`src/rtl/cpu_arb_pkg.sv`:
```
// rtl/cpu_arb_pkg.sv - shared FSM state, owner encodings and burst-length default for the cache/memory arbiter
package cpu_arb_pkg;
  localparam int LINE_WORDS_DEF = 4;

  typedef enum logic [2:0] {
    IDLE  = 3'd0,
    ADDR  = 3'd1,
    RDATA = 3'd2,
    WDATA = 3'd3,
    WRESP = 3'd4
  } state_t;

  typedef enum logic [1:0] {
    I_RD = 2'd0,
    D_RD = 2'd1,
    D_WR = 2'd2
  } owner_t;
endpackage

```
`src/rtl/cache_mem_arbiter_if.sv`:
```
// rtl/cache_mem_arbiter_if.sv - ICache/DCache request, refill, write-back and memory bus signals
interface cache_mem_arbiter_if #(
  parameter int ADDR_W     = 32,
  parameter int LINE_WORDS = 4
);
  logic                          i_rd_req;
  logic [ADDR_W-1:0]             i_rd_addr;
  logic                          i_rd_ready;
  logic                          i_ret_valid;
  logic [ADDR_W-1:0]             i_ret_data;
  logic                          i_ret_last;

  logic                          d_rd_req;
  logic [ADDR_W-1:0]             d_rd_addr;
  logic                          d_rd_ready;
  logic                          d_ret_valid;
  logic [ADDR_W-1:0]             d_ret_data;
  logic                          d_ret_last;

  logic                          d_wr_req;
  logic [ADDR_W-1:0]             d_wr_addr;
  logic                          d_wr_ready;
  logic [$clog2(LINE_WORDS)-1:0] d_wr_beat;
  logic [ADDR_W-1:0]             d_wr_data;
  logic                          d_wr_done;

  logic                          mem_req;
  logic                          mem_we;
  logic [ADDR_W-1:0]             mem_addr;
  logic                          mem_req_ready;
  logic                          mem_rvalid;
  logic [ADDR_W-1:0]             mem_rdata;
  logic                          mem_wvalid;
  logic [ADDR_W-1:0]             mem_wdata;
  logic                          mem_wlast;
  logic                          mem_wready;
  logic                          mem_bvalid;

  modport slave (
    input  i_rd_req, i_rd_addr, d_rd_req, d_rd_addr, d_wr_req, d_wr_addr, d_wr_data,
    input  mem_req_ready, mem_rvalid, mem_rdata, mem_wready, mem_bvalid,
    output i_rd_ready, i_ret_valid, i_ret_data, i_ret_last,
    output d_rd_ready, d_ret_valid, d_ret_data, d_ret_last,
    output d_wr_ready, d_wr_beat, d_wr_done,
    output mem_req, mem_we, mem_addr, mem_wvalid, mem_wdata, mem_wlast
  );

  modport master (
    output i_rd_req, i_rd_addr, d_rd_req, d_rd_addr, d_wr_req, d_wr_addr, d_wr_data,
    output mem_req_ready, mem_rvalid, mem_rdata, mem_wready, mem_bvalid,
    input  i_rd_ready, i_ret_valid, i_ret_data, i_ret_last,
    input  d_rd_ready, d_ret_valid, d_ret_data, d_ret_last,
    input  d_wr_ready, d_wr_beat, d_wr_done,
    input  mem_req, mem_we, mem_addr, mem_wvalid, mem_wdata, mem_wlast
  );
endinterface

```
`src/rtl/arb_prio_sel.sv`:
```
// rtl/arb_prio_sel.sv - requester selection; ARB_ROUND_ROBIN_EN alternates the two read requesters
module arb_prio_sel
  import cpu_arb_pkg::*;
(
  input  logic   i_d_wr_req,
  input  logic   i_d_rd_req,
  input  logic   i_i_rd_req,
`ifdef ARB_ROUND_ROBIN_EN
  input  logic   i_rr_favour_i,
`endif
  output logic   o_grant,
  output owner_t o_owner
);
  always_comb begin
    o_grant = i_d_wr_req | i_d_rd_req | i_i_rd_req;
    o_owner = I_RD;
    if (i_d_wr_req) begin
      o_owner = D_WR;
`ifdef ARB_ROUND_ROBIN_EN
    end else if (i_d_rd_req && i_i_rd_req) begin
      o_owner = i_rr_favour_i ? I_RD : D_RD;
`endif
    end else if (i_d_rd_req) begin
      o_owner = D_RD;
    end
  end
endmodule

```
`src/rtl/cache_mem_arbiter.sv`:
```
// rtl/cache_mem_arbiter.sv - arbitrates ICache/DCache line refills and DCache write-backs onto one memory port
// Optional: ARB_ROUND_ROBIN_EN enables round-robin between the two read requesters.
module cache_mem_arbiter #(
  parameter int LINE_WORDS = cpu_arb_pkg::LINE_WORDS_DEF,
  parameter int ADDR_W     = 32
) (
  input logic                clk,
  input logic                rst,
  cache_mem_arbiter_if.slave bus
);
  import cpu_arb_pkg::*;

  localparam int              CNT_W     = $clog2(LINE_WORDS);
  localparam logic [CNT_W-1:0] LAST_BEAT = CNT_W'(LINE_WORDS - 1);

  state_t            r_state, w_next;
  owner_t            r_owner, w_owner;
  logic              w_grant;
  logic [CNT_W-1:0]  r_cnt;
  logic [ADDR_W-1:0] r_addr;
  logic [ADDR_W-1:0] r_ret_data;
  logic              r_i_rd_ready, r_d_rd_ready, r_d_wr_ready;
  logic              r_i_ret_valid, r_d_ret_valid, r_ret_last, r_wr_done;
  logic              w_take, w_rbeat, w_wbeat, w_last;

  assign w_take  = (r_state == IDLE) && w_grant;
  assign w_rbeat = (r_state == RDATA) && bus.mem_rvalid;
  assign w_wbeat = (r_state == WDATA) && bus.mem_wready;
  assign w_last  = (r_cnt == LAST_BEAT);

`ifdef ARB_ROUND_ROBIN_EN
  logic r_rr_favour_i;

  // Any read grant hands the next read tie to the other requester.
  always_ff @(posedge clk or negedge rst) begin
    if (!rst) begin
      r_rr_favour_i <= 1'b0;
    end else if (w_take && (w_owner != D_WR)) begin
      r_rr_favour_i <= (w_owner == D_RD);
    end
  end
`endif

  arb_prio_sel u_sel (
    .i_d_wr_req    (bus.d_wr_req),
    .i_d_rd_req    (bus.d_rd_req),
    .i_i_rd_req    (bus.i_rd_req),
`ifdef ARB_ROUND_ROBIN_EN
    .i_rr_favour_i (r_rr_favour_i),
`endif
    .o_grant       (w_grant),
    .o_owner       (w_owner)
  );

  always_ff @(posedge clk or negedge rst) begin
    if (!rst) r_state <= IDLE;
    else      r_state <= w_next;
  end

  always_comb begin
    w_next = r_state;
    case (r_state)
      IDLE:    if (w_grant) w_next = ADDR;
      ADDR:    if (bus.mem_req_ready) w_next = (r_owner == D_WR) ? WDATA : RDATA;
      RDATA:   if (w_rbeat && w_last) w_next = IDLE;
      WDATA:   if (w_wbeat && w_last) w_next = WRESP;
      WRESP:   if (bus.mem_bvalid) w_next = IDLE;
      default: w_next = IDLE;
    endcase
  end

  always_ff @(posedge clk or negedge rst) begin
    if (!rst) begin
      r_owner       <= I_RD;
      r_cnt         <= '0;
      r_addr        <= '0;
      r_ret_data    <= '0;
      r_i_rd_ready  <= 1'b0;
      r_d_rd_ready  <= 1'b0;
      r_d_wr_ready  <= 1'b0;
      r_i_ret_valid <= 1'b0;
      r_d_ret_valid <= 1'b0;
      r_ret_last    <= 1'b0;
      r_wr_done     <= 1'b0;
    end else begin
      r_i_rd_ready  <= 1'b0;
      r_d_rd_ready  <= 1'b0;
      r_d_wr_ready  <= 1'b0;
      r_i_ret_valid <= 1'b0;
      r_d_ret_valid <= 1'b0;
      r_ret_last    <= 1'b0;
      r_wr_done     <= 1'b0;
      if (w_take) begin
        r_owner <= w_owner;
        r_cnt   <= '0;
        case (w_owner)
          D_WR:    begin r_addr <= bus.d_wr_addr; r_d_wr_ready <= 1'b1; end
          D_RD:    begin r_addr <= bus.d_rd_addr; r_d_rd_ready <= 1'b1; end
          default: begin r_addr <= bus.i_rd_addr; r_i_rd_ready <= 1'b1; end
        endcase
      end
      // Counter wraps to 0 on the final beat since LINE_WORDS is a power of two.
      if (w_rbeat) begin
        r_cnt         <= r_cnt + 1'b1;
        r_ret_data    <= bus.mem_rdata;
        r_i_ret_valid <= (r_owner == I_RD);
        r_d_ret_valid <= (r_owner == D_RD);
        r_ret_last    <= w_last;
      end
      if (w_wbeat) r_cnt <= r_cnt + 1'b1;
      if ((r_state == WRESP) && bus.mem_bvalid) r_wr_done <= 1'b1;
    end
  end

  assign bus.i_rd_ready  = r_i_rd_ready;
  assign bus.i_ret_valid = r_i_ret_valid;
  assign bus.i_ret_data  = r_ret_data;
  assign bus.i_ret_last  = r_ret_last & r_i_ret_valid;
  assign bus.d_rd_ready  = r_d_rd_ready;
  assign bus.d_ret_valid = r_d_ret_valid;
  assign bus.d_ret_data  = r_ret_data;
  assign bus.d_ret_last  = r_ret_last & r_d_ret_valid;
  assign bus.d_wr_ready  = r_d_wr_ready;
  assign bus.d_wr_beat   = r_cnt;
  assign bus.d_wr_done   = r_wr_done;
  assign bus.mem_req     = (r_state == ADDR);
  assign bus.mem_we      = (r_state == ADDR) && (r_owner == D_WR);
  assign bus.mem_addr    = r_addr;
  assign bus.mem_wvalid  = (r_state == WDATA);
  assign bus.mem_wdata   = (r_state == WDATA) ? bus.d_wr_data : '0;
  assign bus.mem_wlast   = (r_state == WDATA) && w_last;
endmodule
```
`src/flat_wrapper.sv`:
```
// flat-port wrapper written by rule: the top's interface ports become plain ports
module cache_mem_arbiter_flat import cpu_arb_pkg::*;
#(
  parameter int LINE_WORDS = cpu_arb_pkg::LINE_WORDS_DEF,
  parameter int ADDR_W     = 32
)
  (clk, rst, bus_i_rd_req, bus_i_rd_addr, bus_d_rd_req, bus_d_rd_addr, bus_d_wr_req, bus_d_wr_addr, bus_d_wr_data, bus_mem_req_ready, bus_mem_rvalid, bus_mem_rdata, bus_mem_wready, bus_mem_bvalid, bus_i_rd_ready, bus_i_ret_valid, bus_i_ret_data, bus_i_ret_last, bus_d_rd_ready, bus_d_ret_valid, bus_d_ret_data, bus_d_ret_last, bus_d_wr_ready, bus_d_wr_beat, bus_d_wr_done, bus_mem_req, bus_mem_we, bus_mem_addr, bus_mem_wvalid, bus_mem_wdata, bus_mem_wlast);
  cache_mem_arbiter_if #(.ADDR_W(ADDR_W), .LINE_WORDS(LINE_WORDS)) bus_i ();
  input logic clk;
  input logic rst;
  input wire logic [$bits(bus_i.i_rd_req)-1:0] bus_i_rd_req;
  input wire logic [$bits(bus_i.i_rd_addr)-1:0] bus_i_rd_addr;
  input wire logic [$bits(bus_i.d_rd_req)-1:0] bus_d_rd_req;
  input wire logic [$bits(bus_i.d_rd_addr)-1:0] bus_d_rd_addr;
  input wire logic [$bits(bus_i.d_wr_req)-1:0] bus_d_wr_req;
  input wire logic [$bits(bus_i.d_wr_addr)-1:0] bus_d_wr_addr;
  input wire logic [$bits(bus_i.d_wr_data)-1:0] bus_d_wr_data;
  input wire logic [$bits(bus_i.mem_req_ready)-1:0] bus_mem_req_ready;
  input wire logic [$bits(bus_i.mem_rvalid)-1:0] bus_mem_rvalid;
  input wire logic [$bits(bus_i.mem_rdata)-1:0] bus_mem_rdata;
  input wire logic [$bits(bus_i.mem_wready)-1:0] bus_mem_wready;
  input wire logic [$bits(bus_i.mem_bvalid)-1:0] bus_mem_bvalid;
  output wire logic [$bits(bus_i.i_rd_ready)-1:0] bus_i_rd_ready;
  output wire logic [$bits(bus_i.i_ret_valid)-1:0] bus_i_ret_valid;
  output wire logic [$bits(bus_i.i_ret_data)-1:0] bus_i_ret_data;
  output wire logic [$bits(bus_i.i_ret_last)-1:0] bus_i_ret_last;
  output wire logic [$bits(bus_i.d_rd_ready)-1:0] bus_d_rd_ready;
  output wire logic [$bits(bus_i.d_ret_valid)-1:0] bus_d_ret_valid;
  output wire logic [$bits(bus_i.d_ret_data)-1:0] bus_d_ret_data;
  output wire logic [$bits(bus_i.d_ret_last)-1:0] bus_d_ret_last;
  output wire logic [$bits(bus_i.d_wr_ready)-1:0] bus_d_wr_ready;
  output wire logic [$bits(bus_i.d_wr_beat)-1:0] bus_d_wr_beat;
  output wire logic [$bits(bus_i.d_wr_done)-1:0] bus_d_wr_done;
  output wire logic [$bits(bus_i.mem_req)-1:0] bus_mem_req;
  output wire logic [$bits(bus_i.mem_we)-1:0] bus_mem_we;
  output wire logic [$bits(bus_i.mem_addr)-1:0] bus_mem_addr;
  output wire logic [$bits(bus_i.mem_wvalid)-1:0] bus_mem_wvalid;
  output wire logic [$bits(bus_i.mem_wdata)-1:0] bus_mem_wdata;
  output wire logic [$bits(bus_i.mem_wlast)-1:0] bus_mem_wlast;
  assign bus_i.i_rd_req = bus_i_rd_req;
  assign bus_i.i_rd_addr = bus_i_rd_addr;
  assign bus_i.d_rd_req = bus_d_rd_req;
  assign bus_i.d_rd_addr = bus_d_rd_addr;
  assign bus_i.d_wr_req = bus_d_wr_req;
  assign bus_i.d_wr_addr = bus_d_wr_addr;
  assign bus_i.d_wr_data = bus_d_wr_data;
  assign bus_i.mem_req_ready = bus_mem_req_ready;
  assign bus_i.mem_rvalid = bus_mem_rvalid;
  assign bus_i.mem_rdata = bus_mem_rdata;
  assign bus_i.mem_wready = bus_mem_wready;
  assign bus_i.mem_bvalid = bus_mem_bvalid;
  assign bus_i_rd_ready = bus_i.i_rd_ready;
  assign bus_i_ret_valid = bus_i.i_ret_valid;
  assign bus_i_ret_data = bus_i.i_ret_data;
  assign bus_i_ret_last = bus_i.i_ret_last;
  assign bus_d_rd_ready = bus_i.d_rd_ready;
  assign bus_d_ret_valid = bus_i.d_ret_valid;
  assign bus_d_ret_data = bus_i.d_ret_data;
  assign bus_d_ret_last = bus_i.d_ret_last;
  assign bus_d_wr_ready = bus_i.d_wr_ready;
  assign bus_d_wr_beat = bus_i.d_wr_beat;
  assign bus_d_wr_done = bus_i.d_wr_done;
  assign bus_mem_req = bus_i.mem_req;
  assign bus_mem_we = bus_i.mem_we;
  assign bus_mem_addr = bus_i.mem_addr;
  assign bus_mem_wvalid = bus_i.mem_wvalid;
  assign bus_mem_wdata = bus_i.mem_wdata;
  assign bus_mem_wlast = bus_i.mem_wlast;
  cache_mem_arbiter #(.LINE_WORDS(LINE_WORDS), .ADDR_W(ADDR_W)) u_core (.clk(clk), .rst(rst), .bus(bus_i));
endmodule
```
`config.mk`:
```
export PLATFORM = asap7
export DESIGN_NAME = cache_mem_arbiter_flat
export DESIGN_NICKNAME = d
export VERILOG_FILES = /design/src/rtl/cpu_arb_pkg.sv /design/src/rtl/cache_mem_arbiter_if.sv /design/src/rtl/arb_prio_sel.sv /design/src/rtl/cache_mem_arbiter.sv /design/src/flat_wrapper.sv
export SDC_FILE = /design/constraint.sdc
export NUM_CORES = 1
export LEC_CHECK = 0
export BUFFER_PORTS_ARGS = -buffer_cell BUFx2_ASAP7_75t_R
export CORE_ASPECT_RATIO = 0.6
export CORE_UTILIZATION = 40
export CORNER = BC
export DETAILED_ROUTE_END_ITERATION = 10
export HOLD_SLACK_MARGIN = 6.0
export PLACE_DENSITY = 0.74
export SYNTH_ARGS = -nofsm -noshare
export SYNTH_HDL_FRONTEND = slang
export SYNTH_SLANG_ARGS = --single-unit
```
`constraint.sdc`:
```
# times in ps, capacitances in fF
create_clock -name clk -period 480 [get_ports clk]
set_input_delay 24 -clock clk [delete_from_list [all_inputs] [get_ports clk]]
set_output_delay 24 -clock clk [all_outputs]
set_load 0.5 [all_outputs]
```
`asap7_excerpts/config.mk`:
```
# Some lines of asap7/config.mk
# The design's config.mk overrides what is set with ?=.
export DONT_USE_CELLS          = *x1p*_ASAP7* *xp*_ASAP7*
export DONT_USE_CELLS          += SDF* ICG*
export IO_PLACER_H             ?= M4
export IO_PLACER_V             ?= M5
export MIN_ROUTING_LAYER       ?= M2
export MIN_CLK_ROUTING_LAYER   ?= M4
export MAX_ROUTING_LAYER       ?= M7
```
`asap7_excerpts/tech.lef`:
```
# Some lines of asap7/lef/asap7_tech_1x_201209.lef
LAYER M2
  TYPE ROUTING ;
  DIRECTION HORIZONTAL ;
  WIDTH 0.018 ;
  PITCH 0.045 0.036 ;
END M2
LAYER M3
  TYPE ROUTING ;
  DIRECTION VERTICAL ;
  PITCH 0.036 ;
  WIDTH 0.018 ;
END M3
LAYER M4
  TYPE ROUTING ;
  DIRECTION HORIZONTAL ;
  PITCH 0.048 ;
  WIDTH 0.024 ;
END M4
LAYER M5
  TYPE ROUTING ;
  DIRECTION VERTICAL ;
  PITCH 0.048 ;
  WIDTH 0.024 ;
END M5
LAYER M6
  TYPE ROUTING ;
  DIRECTION HORIZONTAL ;
  PITCH 0.064 ;
  WIDTH 0.032 ;
END M6
LAYER M7
  TYPE ROUTING ;
  DIRECTION VERTICAL ;
  PITCH 0.064 ;
  WIDTH 0.032 ;
  TYPE ROUTING ;
  DIRECTION VERTICAL ;
END M7
# Some lines of asap7/lef/asap7sc7p5t_28_R_1x_220121a.lef
SITE asap7sc7p5t
  CLASS CORE ;
  SIZE 0.054 BY 0.270 ;
END asap7sc7p5t
```
`asap7_excerpts/setRC.tcl`:
```
# Some lines of asap7/setRC.tcl
# kohm/um and fF/um, for estimates until the routed wires are extracted.
set_layer_rc -layer M2 -resistance 4.62311E-02 -capacitance 1.84542E-01
set_layer_rc -layer M3 -resistance 3.63251E-02 -capacitance 1.53955E-01
set_layer_rc -layer M4 -resistance 2.03083E-02 -capacitance 1.89434E-01
set_layer_rc -layer M5 -resistance 1.93005E-02 -capacitance 1.71593E-01
set_layer_rc -layer M6 -resistance 1.18619E-02 -capacitance 1.76146E-01
set_layer_rc -layer M7 -resistance 1.25311E-02 -capacitance 1.47030E-01
set_wire_rc -signal -resistance 3.23151E-02 -capacitance 1.73323E-01
set_wire_rc -clock -resistance 5.13971E-02 -capacitance 1.44549E-01
```
`asap7_excerpts/cells.lib`:
```
/* Excerpt of the cell library that the flow read, with its values unchanged. Cells: for some kinds
   of gate, the type with the most total area after synthesis of run 1. Some cells of the worst
   setup path after layout of run 1 are included. Some of that path's arcs have their delay table,
   with only the index points near the path's slews and loads. Further tables are examples, with
   their first few index points only. Units and nominal conditions, the same in each file, are given
   once. Other cells, attributes and tables are omitted. */
/* asap7/lib/NLDM/asap7sc7p5t_AO_RVT_FF_nldm_211120.lib.gz */
library (asap7sc7p5t_AO_RVT_FF_nldm_211120) {
  delay_model : table_lookup;
  capacitive_load_unit (1,ff);
  leakage_power_unit : "1pW";
  time_unit : "1ps";
  voltage_unit : "1V";
  input_threshold_pct_fall : 50;
  input_threshold_pct_rise : 50;
  nom_temperature : 0;
  nom_voltage : 0.77;
  output_threshold_pct_fall : 50;
  output_threshold_pct_rise : 50;
  slew_lower_threshold_pct_fall : 10;
  slew_lower_threshold_pct_rise : 10;
  slew_upper_threshold_pct_fall : 90;
  slew_upper_threshold_pct_rise : 90;
  operating_conditions (PVT_0P77V_0C) {
    process : 1;
    temperature : 0;
    voltage : 0.77;
  }
  power_lut_template (power_template_7x7_x1) {
    variable_1 : input_transition_time;
    variable_2 : total_output_net_capacitance;
  }
  cell (AO21x1_ASAP7_75t_R) {
    area : 0.08748;
    leakage_power () {
      value : 82.0151;
    }
    pin (Y) {
      direction : output;
      function : "(A1 * A2) + (B)";
      internal_power () {
        related_pin : "B";
        when : "(!A1 * !A2)";
        rise_power (power_template_7x7_x1) {
          index_1 ("5, 10");
          index_2 ("0.72, 1.44, 2.88");
          values ( \
            "0.124563, 0.130423, 0.135505", \
            "0.118582, 0.123404, 0.128664" \
          );
        }
      }
    }
    pin (A1) {
      direction : input;
      capacitance : 0.620008;
    }
    pin (A2) {
      direction : input;
      capacitance : 0.634173;
    }
    pin (B) {
      direction : input;
      capacitance : 0.634463;
    }
  }
}
/* asap7/lib/NLDM/asap7sc7p5t_INVBUF_RVT_FF_nldm_220122.lib.gz */
library (asap7sc7p5t_INVBUF_RVT_FF_nldm_211120) {
  lu_table_template (delay_template_7x7_x1) {
    variable_1 : input_net_transition;
    variable_2 : total_output_net_capacitance;
  }
  cell (BUFx2_ASAP7_75t_R) {
    area : 0.0729;
    leakage_power () {
      value : 86.9786;
    }
    pin (Y) {
      direction : output;
      function : "A";
      timing () {
        related_pin : "A";
        timing_sense : positive_unate;
        timing_type : combinational;
        cell_rise (delay_template_7x7_x1) {
          index_1 ("10, 20");
          index_2 ("1.44, 2.88");
          values ( \
            "14.375, 16.6819", \
            "17.1077, 19.4002" \
          );
        }
      }
    }
    pin (A) {
      direction : input;
      capacitance : 0.577042;
    }
  }
  cell (INVx1_ASAP7_75t_R) {
    area : 0.04374;
    leakage_power () {
      value : 32.6162;
    }
    pin (Y) {
      direction : output;
      function : "!A";
      timing () {
        related_pin : "A";
        timing_sense : negative_unate;
        timing_type : combinational;
        cell_rise (delay_template_7x7_x1) {
          index_1 ("20, 40, 80");
          index_2 ("1.44, 2.88");
          values ( \
            "11.5546, 16.0743", \
            "15.3862, 21.4407", \
            "20.7902, 28.861" \
          );
        }
      }
    }
    pin (A) {
      direction : input;
      capacitance : 0.683716;
    }
  }
}
/* asap7/lib/NLDM/asap7sc7p5t_SIMPLE_RVT_FF_nldm_211120.lib.gz */
library (asap7sc7p5t_SIMPLE_RVT_FF_nldm_250407) {
  lu_table_template (delay_template_7x7) {
    variable_1 : input_net_transition;
    variable_2 : total_output_net_capacitance;
  }
  cell (AND2x2_ASAP7_75t_R) {
    area : 0.08748;
    cell_leakage_power : 91.3895;
    leakage_power () {
      value : 91.3895;
    }
    pin (Y) {
      direction : output;
      function : "(A * B)";
      timing () {
        related_pin : "B";
        timing_sense : positive_unate;
        timing_type : combinational;
        cell_rise (delay_template_7x7) {
          index_1 ("160, 320");
          index_2 ("1.44, 2.88, 5.76");
          values ( \
            "32.2677, 35.0826, 39.6322", \
            "38.3376, 41.5458, 46.4652" \
          );
        }
      }
    }
    pin (A) {
      direction : input;
      capacitance : 0.565527;
    }
    pin (B) {
      direction : input;
      capacitance : 0.577011;
    }
  }
  cell (AND3x1_ASAP7_75t_R) {
    area : 0.08748;
    pin (Y) {
      direction : output;
      function : "(A * B * C)";
      timing () {
        related_pin : "C";
        timing_sense : positive_unate;
        timing_type : combinational;
        cell_rise (delay_template_7x7) {
          index_1 ("10, 20, 40");
          index_2 ("23.04, 46.08");
          values ( \
            "78.3154, 138.603", \
            "79.5548, 139.834", \
            "81.6178, 141.896" \
          );
        }
      }
    }
    pin (A) {
      direction : input;
      capacitance : 0.653322;
    }
    pin (B) {
      direction : input;
      capacitance : 0.612447;
    }
    pin (C) {
      direction : input;
      capacitance : 0.645417;
    }
  }
}
/* asap7/lib/NLDM/asap7sc7p5t_SEQ_RVT_FF_nldm_220123.lib */
library (asap7sc7p5t_SEQ_RVT_FF_nldm_220123) {
  lu_table_template (delay_template_7x7) {
    variable_1 : input_net_transition;
    variable_2 : total_output_net_capacitance;
  }
  power_lut_template (passive_power_template_7x1) {
    variable_1 : input_transition_time;
  }
  cell (DFFASRHQNx1_ASAP7_75t_R) {
    area : 0.37908;
    leakage_power () {
      value : 190.671;
    }
    pin (QN) {
      direction : output;
      function : "IQN";
      timing () {
        related_pin : "CLK";
        timing_sense : non_unate;
        timing_type : rising_edge;
        cell_fall (delay_template_7x7) {
          index_1 ("5, 10, 20");
          index_2 ("2.88, 5.76, 11.52");
          values ( \
            "46.7566, 56.3899, 71.9257", \
            "48.2945, 57.9249, 73.4601", \
            "51.0991, 60.73, 76.2625" \
          );
        }
      }
    }
    pin (CLK) {
      direction : input;
      capacitance : 0.503152;
      internal_power () {
        when : "(!D * !RESETN * !SETN * !QN)";
        rise_power (passive_power_template_7x1) {
          index_1 ("5, 10");
          values ( \
            "0.3345, 0.32966" \
          );
        }
      }
    }
    pin (D) {
      direction : input;
      capacitance : 0.623429;
    }
    pin (RESETN) {
      direction : input;
      capacitance : 0.802909;
    }
    pin (SETN) {
      direction : input;
      capacitance : 1.16446;
    }
    ff (IQN,IQNN) {
      clear : "!SETN";
      clocked_on : "CLK";
      next_state : "!D";
      preset : "!RESETN";
    }
  }
}
```
## After elaboration in Yosys (flattened, before gate mapping)

Index checks and enable logic that the tools add are counted.

- Register bits after elaboration: 78
- Input bits: 169
- Output and inout port bits: 142
- Word-level logic and storage cells: 68

- Add/sub/neg operators: 1
- Eq/ne operators: 14
- Mux-type cells: 24
- Bitwise gates (word level): 4
- Reductions and logical operators: 13

Operators by type and width:

| operator | number |
|---|---|
| one-hot mux 32 bit (2 select lines) | 1 |
| 2-to-1 mux 32 bit | 1 |
| 2-to-1 mux 3 bit | 5 |
| one-hot mux 3 bit (5 select lines) | 1 |
| 2-to-1 mux 1 bit | 12 |
| logical AND 1 bit | 8 |
| 2-to-1 mux 2 bit | 4 |
| == test 2 bit, second input constant | 3 |
| == test 3 x 2 -> 1 bit, second input constant | 2 |
| inequality test 2 bit, second input constant | 3 |
| AND reduction 5 bit | 1 |
| == test 2 x 1 -> 1 bit, second input constant | 2 |
| inequality test 2 x 1 -> 1 bit, second input constant | 2 |
| == test 3 x 1 -> 1 bit, second input constant | 1 |
| == test 3 bit, second input constant | 1 |
| logical NOT 3 bit | 1 |
| nonzero test 3 bit | 1 |
| adder 2 x 1 -> 2 bit, second input constant | 1 |
| AND 1 bit | 2 |
| logical NOT 2 bit | 1 |
| bitwise OR 1 bit | 2 |
| OR reduction 2 bit | 1 |

## Depth between registers and ports, before layout

Gate-level depths: netlist of run 1.

- Depth in word-level cells: 6
- Depth in mapped cells: 7
- Depth with buffers taken out: 5

## Cells and area by module

From an unflattened synthesis of run 1, not the netlist that was laid out.

- Cell total of the unflattened synthesis: 607
- Area, all modules: 74.693 µm²

Modules (own cells, without submodules):

| module | times used | cells an instance | area an instance (µm²) |
|---|---|---|---|
| cache_mem_arbiter | 1 | 603 | 74.387 |
| arb_prio_sel | 1 | 4 | 0.306 |

## Worst setup path before layout of run 1

Ideal clock, no wire load.

- Path kind: register to register
- From: register u_core.r_state[1]
- To: register u_core.r_ret_data[7], in the netlist u_core.bus.d_ret_data[7]
- Library setup time: 14.6 ps
- Data arrival time: 169.1 ps
- Data required time: 465.4 ps
- Slack: 296.3 ps
- Cell stages (with the launch flop): 7
- Buffers on the path: 3
- Clock period less this slack: 183.7 ps
- Cells stage by stage: DFFASRHQNx1 > INVx1 > AND3x1 > BUFx2 > BUFx3 > BUFx3 > OA21x2

- Cells in the longest elaborated chain, start to end: 2

RTL lines:

| item | line | source |
|---|---|---|
| start, declared | cache_mem_arbiter.sv:16 | `state_t r_state, w_next;` |
| start signal, assigned | cache_mem_arbiter.sv:57 | `else r_state <= w_next;` |
| == test 3 x 2 -> 1 bit | cache_mem_arbiter.sv:27 | `assign w_rbeat = (r_state == RDATA) && bus.mem_rvalid;` |
| logical AND 1 bit | cache_mem_arbiter.sv:27 |  |
| end signal, assigned | cache_mem_arbiter.sv:105 | `r_ret_data <= bus.mem_rdata;` |
| end, declared | cache_mem_arbiter.sv:21 | `logic [ADDR_W-1:0] r_ret_data;` |

No other way between the ends.
A chain may end at the register's enable or synchronous reset.

## Worst setup path in the final report of run 1

- From: register u_core.r_state[1]
- To: output bus_mem_wdata[28]

- Cells in the longest elaborated chain, start to end: 2

RTL lines:

| item | line | source |
|---|---|---|
| == test 3 x 2 -> 1 bit | cache_mem_arbiter.sv:130 | `assign bus.mem_wdata = (r_state == WDATA) ? bus.d_wr_data : '0;` |
| 2-to-1 mux 32 bit | cache_mem_arbiter.sv:130 |  |
| end, declared | flat_wrapper.sv:38 | `output wire logic [$bits(bus_i.mem_wdata)-1:0] bus_mem_wdata;` |

No other way between the ends.

## The excerpt's cells in the synthesized netlist of run 1

Cells by type:

| cell | number | total area (µm²) |
|---|---|---|
| DFFASRHQNx1 | 78 | 29.568 |
| AO21x1 | 79 | 6.911 |
| AND2x2 | 66 | 5.774 |
| BUFx2 | 54 | 3.937 |
| INVx1 | 83 | 3.630 |
| AND3x1 | 14 | 1.225 |
| other types (20) | 147 | 14.857 |
| total | 521 | 65.902 |

## Cell delays on the worst setup path of the routed design of run 1

With extracted wires. A load is pins plus wire; the timer also models wire resistance, so a delay can differ from the table's value at that load.

- Path kind: register to output
- Launch clock arrival: 46.7 ps

Arcs:

| cell | timing arc | edges | input wire delay (ps) | input slew (ps) | load (fF) | cell delay (ps) | output arrival (ps) |
|---|---|---|---|---|---|---|---|
| DFFASRHQNx1 | CLK to QN | rise to fall | 0.0 | 18.5 | 5.48 | 58.8 | 105.5 |
| INVx1 | A to Y | fall to rise | 0.7 | 41.2 | 2.82 | 21.3 | 127.5 |
| AND3x1 | C to Y | rise to rise | 0.1 | 26.7 | 25.41 | 84.5 | 212.2 |
| AND2x2 | B to Y | rise to rise | 5.2 | 162.4 | 0.68 | 30.9 | 248.2 |
| BUFx2 | A to Y | rise to rise | 0.1 | 10.3 | 1.16 | 14.0 | 262.2 |

- Data arrival time: 262.4 ps
- Data required time: 456.0 ps
- Slack: 193.6 ps

==> flow_metrics.env, run 1 <==
export IMPL_fin_crit_ps=286
export IMPL_grt_pass1_vias=5746
export IMPL_cts_buffers=9
export IMPL_clockBufferDepth=2
export IMPL_peakVddDrop_mv=6.80
export IMPL_ys_warn_count=1
export IMPL_n_antenna_cell=0
export IMPL_fin_setup_tns_ps=0
export IMPL_ff2ff_setup_slack_ps=219
export IMPL_cts_tree="done"
export IMPL_postSynth_topFlopCell="DFFASRHQNx1"
export IMPL_startpoint="u_core.r_state[1]"
export IMPL_status="finished clean"
export IMPL_setup_viol=0
export IMPL_ys_ff_latch=78
export IMPL_max_slew_margin_pct=23.3
export IMPL_layout_commonest_cell="BUFx2"
export IMPL_viasPerCell=6.02
export IMPL_skew_ps=3.76
export IMPL_final_nets=1104
export IMPL_critPathMaxFanout=37
export IMPL_powerDensity_nw_per_um2=14600
export IMPL_cpPeakStageDelay_ps=84
export IMPL_fin_crit_sh_pct=59.7
export IMPL_drive_gt1_share_pct=58.9
export IMPL_drt_first_iter_violations=185
export IMPL_grt_ovfl_total=0
export IMPL_max_freq_ghz=3.49
export IMPL_syn_inst=521
export IMPL_rows=36
export IMPL_crit_path_start_kind="flip-flop"
export IMPL_final_util_pct=60.0
export IMPL_reg2reg_depth=4
export IMPL_worstPathCellList="INVx1, AND3x1, AND2x2, BUFx2"
export IMPL_start_util_pct=41.0
export IMPL_p_leak_nw=49.7
export IMPL_hold_class="primary input to asynchronous set/reset pin"
export IMPL_vias=6088
export IMPL_timing_rr_start="u_core.r_state[1]"
export IMPL_slowest_stage="AND3x1"
export IMPL_async_flop_share_pct=100
export IMPL_synthDistinctLibCells=26
export IMPL_grt_pass1_wl_mm=2.86
export IMPL_htreeDepth=3
export IMPL_rsz0062_at_grt="false"
export IMPL_r2r_end="u_core.bus.mem_addr[7]"
export IMPL_ioPinCount=311
export IMPL_area_growth_pct=46.3
export IMPL_arrival_ps=262
export IMPL_ys_seq_area_share_pct=44.9
export IMPL_criticalPathCategory="flip-flop to primary output"
export IMPL_post_dp_hpwl_mm=1.47
export IMPL_grt_max_degree=70
export IMPL_mostFrequentLayoutCells="BUFx2 (389), INVx1 (83), AO21x1 (79)"
export IMPL_wire_per_inst_um=1.86
export IMPL_fill_cells=879
export IMPL_gp_congestion=0.589
export IMPL_firstDrtPassIters=3
export IMPL_hold_viol_final=0
export IMPL_die_h_um=11.9
export IMPL_worstPathRequired_ps=456
export IMPL_clock_sinks=78
export IMPL_cap_violations=0
export IMPL_die_w_um=18.6
export IMPL_netlist_area_sq_um=65.9
export IMPL_syn_avg_cell_area_sq_um=0.126
export IMPL_regArea_sq_um=29.6
export IMPL_cts_root_buf="BUFx4"
export IMPL_worst_pin_slew_ps=245
export IMPL_end_kind="primary output"
export IMPL_clock_latency_ps=49
export IMPL_path_clk_slew_ps=20
export IMPL_fp_dieArea_sq_um=222
export IMPL_cp_endpoint="bus_mem_wdata[28]"
export IMPL_ant_nets=0
export IMPL_finalMaxSlewViolations=0
export IMPL_multi_input_area_sq_um=27.4
export IMPL_port_buffers=310
export IMPL_gr_usage_all_layers_pct=10.2
export IMPL_drc=0
export IMPL_core_area_sq_um=161
export IMPL_wl_mm=1.89
critical path, delay by kind of cell, from the launching register on:
kind / cells / cell delay [ps]
and+or+nand+nor: 2 / 115
DFF: 1 / 59
buffers and inverters: 2 / 35
metal layers:
layer,routed length (um),global-route usage (%),vias up
M1,-,-,2367
M2,691,23.2,3048
M3,722,16.9,532
M4,357,7.44,139
M5,115,3.14,2
M6,0,0,0
M7,0,0,-
per-stage QoR:
stage          cell area, sq um  cells  hold WS (ps)  setup WS, ps  total power [mW]
2_1_floorplan              69.3    598          7.10           296              1.03
3_3_place_gp               88.9    917          38.1           219              1.24
3_5_place_dp               88.9    917          38.3           216              1.25
4_1_cts                    96.4   1011          6.29           194              1.41
5_1_grt                    96.4   1012          6.34           182              1.47
6_report                   96.4   1012          3.34           194              1.41
sequential cells by signal, indices dropped and copies added (netlist names):
register	cells
u_core.bus.d_rd_ready	1
u_core.bus.d_wr_done	1
u_core.bus.d_ret_valid	1
u_core.bus.d_ret_data	32
u_core.bus.i_rd_ready	1
u_core.bus.mem_addr	32
u_core.bus.d_wr_beat	2
u_core.r_state	3
u_core.bus.i_ret_valid	1
u_core.r_owner	2
u_core.r_ret_last	1
u_core.bus.d_wr_ready	1
how the worst min path moves through the flow:
stage                                  end  slack, ps  depth (start not counted)
floorplan            u_core.bus.d_rd_ready          7                          0
global placement      u_core.bus.d_wr_done         38                          2
detailed placement    u_core.bus.d_wr_done         38                          2
CTS                 u_core.bus.mem_addr[5]          6                          2
global route             u_core.r_state[0]          6                          4
finish              u_core.bus.mem_addr[5]          3                          2
area by class of cell:
type / instances / share of cell area (%)
sequential: 78 / 30.7
timing repair buffer: 390 / 29.5
multi-input combinational: 294 / 28.4
inverter: 84 / 3.83
tie: 78 / 3.54
tap: 72 / 2.18
clock buffer: 9 / 0.953
clock inverter: 7 / 0.907
what timing repair did:
action                    4_1_cts  5_1_grt
setup buffers                   0        0
resized for setup               0        0
hold buffers                   78        1
hold endpoints to repair       77        1
cells in the mapped netlist (2+ instances only):
| cell | n | area (sq um) |
|---|---|---|
| AO221x1 | 4 | 0.583 |
| OR2x2 | 29 | 2.54 |
| BUFx3 | 5 | 0.437 |
| OA211x2 | 28 | 3.27 |
| OR4x1 | 2 | 0.204 |
| AO21x2 | 20 | 2.04 |
| INVx1 | 83 | 3.63 |
| BUFx2 | 54 | 3.94 |
| BUFx6f | 3 | 0.437 |
| OA21x2 | 2 | 0.204 |
| AND4x1 | 3 | 0.306 |
| AO21x1 | 79 | 6.91 |
| AND3x1 | 14 | 1.22 |
| NAND2x1 | 3 | 0.262 |
| NOR2x1 | 39 | 3.41 |
| DFFASRHQNx1 | 78 | 29.6 |
| AND2x2 | 66 | 5.77 |
cells by family after synthesis:
group	share of synthesized area [%]
AND/OR/NAND/NOR	21.4
flip-flops	44.9
buffers and inverters	13.5
other	0.0664
AO/OA/AOI/OAI	20.2
power by group:
group / total (mW) / switching (mW) / internal [mW]
Clock: 0.154 / 0.0984 / 0.0558
Sequential: 0.474 / 0.0702 / 0.404
Combinational: 0.782 / 0.330 / 0.452
Total: 1.41 / 0.499 / 0.911
No activity file was read; power rests on OpenSTA's default activity.
==> inputs of run 2 (changes only) <==
- ABC_AREA: unset -> 1
- PLACE_DENSITY: 0.74 -> 0.73
- clock period: 480 -> 270 ps (I/O delays scaled with it)
==> flow_metrics.env, run 2 <==
export IMPL_status="finished clean"
export IMPL_gr_usage_all_layers_pct=10.4
export IMPL_n_antenna_cell=0
export IMPL_criticalPathCategory="flip-flop to primary output"
export IMPL_cts_buffers=9
export IMPL_hold_class="primary input to asynchronous set/reset pin"
export IMPL_synthDistinctLibCells=28
export IMPL_skew_ps=2.86
export IMPL_max_freq_ghz=4.10
export IMPL_wire_per_inst_um=1.75
export IMPL_ys_warn_count=1
export IMPL_synth_adder_area_share_pct=0
export IMPL_max_slew_margin_pct=63.8
export IMPL_powerDensity_nw_per_um2=23400
export IMPL_worstPathCellList="INVx1, NOR3x1, BUFx3, AND2x2, BUFx2"
export IMPL_postSynth_topFlopCell="DFFASRHQNx1"
export IMPL_worst_pin_slew_ps=116
export IMPL_ant_nets=0
export IMPL_drt_first_iter_violations=205
export IMPL_path_clk_slew_ps=18
export IMPL_cpPeakStageDelay_ps=69
export IMPL_viasPerCell=5.95
export IMPL_gp_congestion=0.561
export IMPL_final_area_sq_um=107
export IMPL_finalPower_mw=2.49
export IMPL_power_switching_uw=917
export IMPL_grt_max_degree=34
export IMPL_setup_viol=0
export IMPL_timing_rr_start="u_core.r_state[2]"
export IMPL_m3_usage_pct=19.8
export IMPL_async_flop_share_pct=100
export IMPL_firstDrtPassIters=4
export IMPL_final_nets=1214
export IMPL_grt_busiest_layer="M2"
export IMPL_clockBufferDepth=2
export IMPL_hold_viol_final=0
export IMPL_synthXorXnorAreaFrac_pct=0.235
export IMPL_rsz0062_at_grt="false"
export IMPL_netSwitchingFraction_pct=36.7
export IMPL_r2r_end="u_core.bus.mem_addr[18]"
export IMPL_crit_path_start_kind="flip-flop"
export IMPL_dp_cells=922
export IMPL_clockPowerShare_pct=10.7
export IMPL_ys_ff_latch=78
export IMPL_port_buffers=310
export IMPL_regArea_sq_um=29.6
export IMPL_post_cts_resize_count=0
export IMPL_end_kind="primary output"
export IMPL_multi_input_area_sq_um=28.9
export IMPL_ioPinCount=311
export IMPL_layout_commonest_cell="BUFx2"
export IMPL_syn_inst=517
export IMPL_cts_tree="done"
export IMPL_syn_avg_cell_area_sq_um=0.132
export IMPL_synth_most_common_cell="INVx1"
export IMPL_fin_crit_sh_pct=90.4
export IMPL_wl_m2_um=676
export IMPL_slowest_stage="DFFASRHQNx1"
export IMPL_routed_wl_m3_um=886
export IMPL_yosys_area_share_simple_pct=22.5
export IMPL_combPwrFrac_pct=57.5
export IMPL_drive_gt1_share_pct=60.1
export IMPL_die_h_um=12.1
export IMPL_reg2reg_depth=6
export IMPL_synth_area_top_cells="DFFASRHQNx1 (43%), AND2x2 (10%), INVx1 (5.4%)"
export IMPL_clock_sinks=78
export IMPL_vias=6683
export IMPL_p_int_mw=1.58
export IMPL_place_area_sq_um=91.6
export IMPL_synth_comb_area_leader="simple AND/OR/NAND/NOR gates"
export IMPL_synth_compound_area_share_pct=19.5
export IMPL_arrival_ps=231
export IMPL_post_dp_hpwl_mm=1.45
export IMPL_mostFrequentLayoutCells="BUFx2 (496), INVx1 (85), AND2x2 (80)"
export IMPL_p_leak_nw=54.5
export IMPL_seq_power_share_pct=31.8
export IMPL_drc=0
export IMPL_htreeDepth=3
export IMPL_ff2ff_setup_slack_ps=27
export IMPL_core_area_sq_um=168
export IMPL_finalNonFillerCells=1123
export IMPL_die_w_um=18.9
export IMPL_grt_ovfl_total=0
export IMPL_worstPathRequired_ps=257
export IMPL_dr_wl_m4_um=278
export IMPL_synth_top_cell_area_share_pct=43.3
export IMPL_peakVddDrop_mv=5.61
export IMPL_startpoint="u_core.r_state[2]"
export IMPL_start_util_pct=40.6
export IMPL_finalMaxSlewViolations=0
export IMPL_fin_crit_ps=244
export IMPL_netlist_area_sq_um=68.3
export IMPL_area_growth_pct=56.1
export IMPL_fp_dieArea_sq_um=229
export IMPL_cap_violations=0
export IMPL_cts_root_buf="BUFx4"
export IMPL_wl_mm=1.97
export IMPL_clock_latency_ps=47
export IMPL_ys_seq_area_share_pct=43.3
export IMPL_yosys_top_cells_count="INVx1 (85), AND2x2 (80), DFFASRHQNx1 (78)"
export IMPL_grt_use_m4_pct=5.70
export IMPL_grt_pass1_vias=6617
export IMPL_fill_cells=912
export IMPL_rows=37
export IMPL_fin_setup_tns_ps=0
export IMPL_synth_largest_area_cell="DFFASRHQNx1"
export IMPL_critPathMaxFanout=33
export IMPL_grtUsagem2_pct=22.2
export IMPL_grt_pass1_wl_mm=3.11
==> run 2: area by class of cell <==
cell class	instances	area share (%)
Tap cell	74	2.02
Clock inverter	5	0.396
Multi-Input combinational cell	284	27.1
Timing Repair Buffer	506	34.8
Tie cell	78	3.20
Inverter	88	3.69
Clock buffer	10	1.03
Sequential cell	78	27.7
==> run 2: cells by family (layout without fill, tap and decap cells) <==
logic type | count (synthesis) | count (layout)
AND/OR/NAND/NOR | 163 | 163
buffers and inverters | 154 | 609
flip-flops | 78 | 78
XOR/XNOR | 1 | 1
AO/OA/AOI/OAI | 120 | 120
other | 1 | 78
==> run 2: routing by layer <==
| metal | part of all wire [%] | vias up |
|---|---|---|
| M1 | - | 2591 |
| M2 | 34 | 3322 |
| M3 | 45 | 587 |
| M4 | 14 | 183 |
| M5 | 6.5 | 0 |
| M6 | 0 | 0 |
| M7 | 0 | - |
==> run 2: worst max path at each step <==
stage / end
after detailed placement: u_core.bus.mem_addr[3]
after floorplan: u_core.bus.mem_addr[11]
after CTS: bus_mem_wdata[29]
after global routing: bus_mem_wdata[27]
final: bus_mem_wdata[29]
after global placement: u_core.bus.mem_addr[5]
==> run 2: timing repair <==
item | in CTS | in global routing
setup buffers | 0 | 0
hold endpoints to repair | 111 | 2
hold buffers | 184 | 2
==> run 2: worst max-delay path, delay by kind of cell (launching register included) <==
family | cells | cell delay, ps
buffers and inverters | 3 | 67
flip-flops | 1 | 69
AND/OR/NAND/NOR | 2 | 42
==> run 2: per-stage QoR <==
step | setup slack [ps] | utilization, % | hold WS (ps)
6_report | 25.8 | 63.4 | 4.76
2_1_floorplan | 99.5 | - | -3.40
3_3_place_gp | 48.9 | 54.4 | 30.0
3_5_place_dp | 44.5 | 54.4 | 30.0
5_1_grt | 16.3 | 63.4 | 6.57
4_1_cts | 25.4 | 63.3 | 6.40
==> run 2: power groups by stage <==
stage | combinational [mW] | clock, mW | sequential (mW)
final | 1.43 | 0.267 | 0.793
after global routing | 1.51 | 0.284 | 0.802
after CTS | 1.43 | 0.272 | 0.793
after detailed placement | 1.30 | 0 | 0.802
after global placement | 1.28 | 0 | 0.801
after floorplan | 1.01 | 0 | 0.763
==> inputs of run 3 (changes only) <==
- CTS_BUF_LIST: unset -> BUFx4_ASAP7_75t_R
==> flow_metrics.env, run 3 (synthesized netlist as in run 2, its figures left out) <==
export IMPL_status="finished clean"
export IMPL_place_area_sq_um=91.6
export IMPL_max_slew_margin_pct=64.0
export IMPL_m3_usage_pct=19.9
export IMPL_skew_ps=2.79
export IMPL_clock_latency_ps=47
export IMPL_cts_hold_buffers=185
export IMPL_grt_ovfl_total=0
export IMPL_die_h_um=12.1
export IMPL_wire_per_inst_um=1.76
export IMPL_vias=6706
export IMPL_clock_sinks=78
export IMPL_regArea_sq_um=29.6
export IMPL_worst_pin_slew_ps=115
export IMPL_p_int_mw=1.56
export IMPL_layout_commonest_cell="BUFx2"
export IMPL_cts_setup_buffers=0
export IMPL_grt_max_degree=34
export IMPL_fin_ws_ps=25.3
export IMPL_viasPerCell=5.97
export IMPL_crit_path_start_kind="flip-flop"
export IMPL_end_kind="primary output"
export IMPL_drt_first_iter_violations=218
export IMPL_multi_input_area_sq_um=28.9
export IMPL_fill_cells=911
export IMPL_gr_usage_all_layers_pct=10.4
export IMPL_fin_crit_sh_pct=90.6
export IMPL_powerDensity_nw_per_um2=23300
export IMPL_htreeDepth=3
export IMPL_n_antenna_cell=0
export IMPL_p_leak_nw=54.4
export IMPL_port_buffers=310
export IMPL_cap_violations=0
export IMPL_fin_setup_tns_ps=0
export IMPL_netSwitchingFraction_pct=37.0
export IMPL_mostFrequentLayoutCells="BUFx2 (497), INVx1 (85), AND2x2 (80)"
export IMPL_grt_pass1_vias=6630
export IMPL_fin_crit_ps=245
export IMPL_dp_slack_ps=44.5
export IMPL_path_clk_slew_ps=18
export IMPL_rows=37
export IMPL_clockPowerShare_pct=10.2
export IMPL_hold_class="primary input to asynchronous set/reset pin"
export IMPL_hold_viol_final=0
export IMPL_final_nets=1215
export IMPL_fp_dieArea_sq_um=229
export IMPL_max_freq_ghz=4.09
export IMPL_cts_root_buf="BUFx4"
export IMPL_worstPathRequired_ps=257
export IMPL_ioPinCount=311
export IMPL_firstDrtPassIters=4
export IMPL_holdWs_ps=4.94
export IMPL_seq_power_share_pct=32.0
export IMPL_combPwrFrac_pct=57.8
export IMPL_post_cts_resize_count=0
export IMPL_gp_congestion=0.561
export IMPL_ff2ff_setup_slack_ps=28
export IMPL_setup_viol=0
export IMPL_grtUsagem2_pct=22.2
export IMPL_critPathMaxFanout=33
export IMPL_die_w_um=18.9
export IMPL_cts_tree="done"
export IMPL_drc=0
export IMPL_clockBufferDepth=2
export IMPL_start_util_pct=40.6
export IMPL_power_switching_uw=918
export IMPL_wl_mm=1.97
export IMPL_grt_use_m4_pct=5.70
export IMPL_peakVddDrop_mv=5.62
export IMPL_criticalPathCategory="flip-flop to primary output"
export IMPL_post_dp_hpwl_mm=1.45
export IMPL_grt_pass1_wl_mm=3.12
export IMPL_rsz0062_at_grt="false"
export IMPL_area_growth_pct=56.0
export IMPL_drive_gt1_share_pct=60.1
export IMPL_arrival_ps=231
export IMPL_dp_cells=922
export IMPL_finalMaxSlewViolations=0
export IMPL_ant_nets=0
export IMPL_final_area_sq_um=107
export IMPL_finalNonFillerCells=1124
export IMPL_core_area_sq_um=168
export IMPL_cts_buffers=9
export IMPL_grt_busiest_layer="M2"
run 3: cell types whose count changed in the layout (fill, tap and decap cells not counted), sizes merged:
cell / change
INV: +1
run 3: area by class of cell:
type	count	share of cell area, %
tap	74	2.02
clock buffer	9	0.862
clock inverter	6	0.451
inverter	88	3.69
tie	78	3.20
sequential	78	27.7
multi-input combinational	284	27.1
timing repair buffer	507	34.9
run 3: layer usage:
layer	up-vias	wire length [um]	share of wire, %
M1	2593	-	-
M2	3303	666	34
M3	627	887	45
M4	183	291	15
M5	0	128	6.5
M6	0	0	0
M7	-	0	0
run 3: worst max-delay path, cell delays in order (launching register included):
cell         delay (ps)
DFFASRHQNx1          69
INVx1                18
NOR3x1               18
BUFx3                35
AND2x2               24
BUFx2                13
run 3: worst paths after layout:
| check | startpoint | to | depth (start not counted) |
|---|---|---|---|
| setup / recovery | u_core.r_state[2] | bus_mem_wdata[29] | 5 |
| hold / removal | rst | u_core.bus.d_rd_ready | 3 |
| setup reg to reg | u_core.r_state[2] | u_core.bus.mem_addr[18] | 6 |
| hold reg to reg | u_core.r_owner[1] | u_core.bus.i_ret_valid | 1 |
| max in group asynchronous | rst | u_core.bus.mem_addr[30] | 4 |
| min in group clk | bus_i_rd_addr[5] | u_core.bus.mem_addr[5] | 4 |
run 3: stage by stage:
stage / total power, mW / utilization [%]
floorplan: 1.77 / -
global placement: 2.08 / 54.4
detailed placement: 2.10 / 54.4
CTS: 2.48 / 63.3
global route: 2.58 / 63.3
finish: 2.48 / 63.3
run 3: power groups by stage:
stage / clock network, mW / registers, mW / logic (mW)
2_1_floorplan: 0 / 0.763 / 1.01
4_1_cts: 0.257 / 0.793 / 1.43
6_report: 0.253 / 0.793 / 1.44
3_5_place_dp: 0 / 0.802 / 1.30
3_3_place_gp: 0 / 0.801 / 1.28
5_1_grt: 0.269 / 0.802 / 1.51
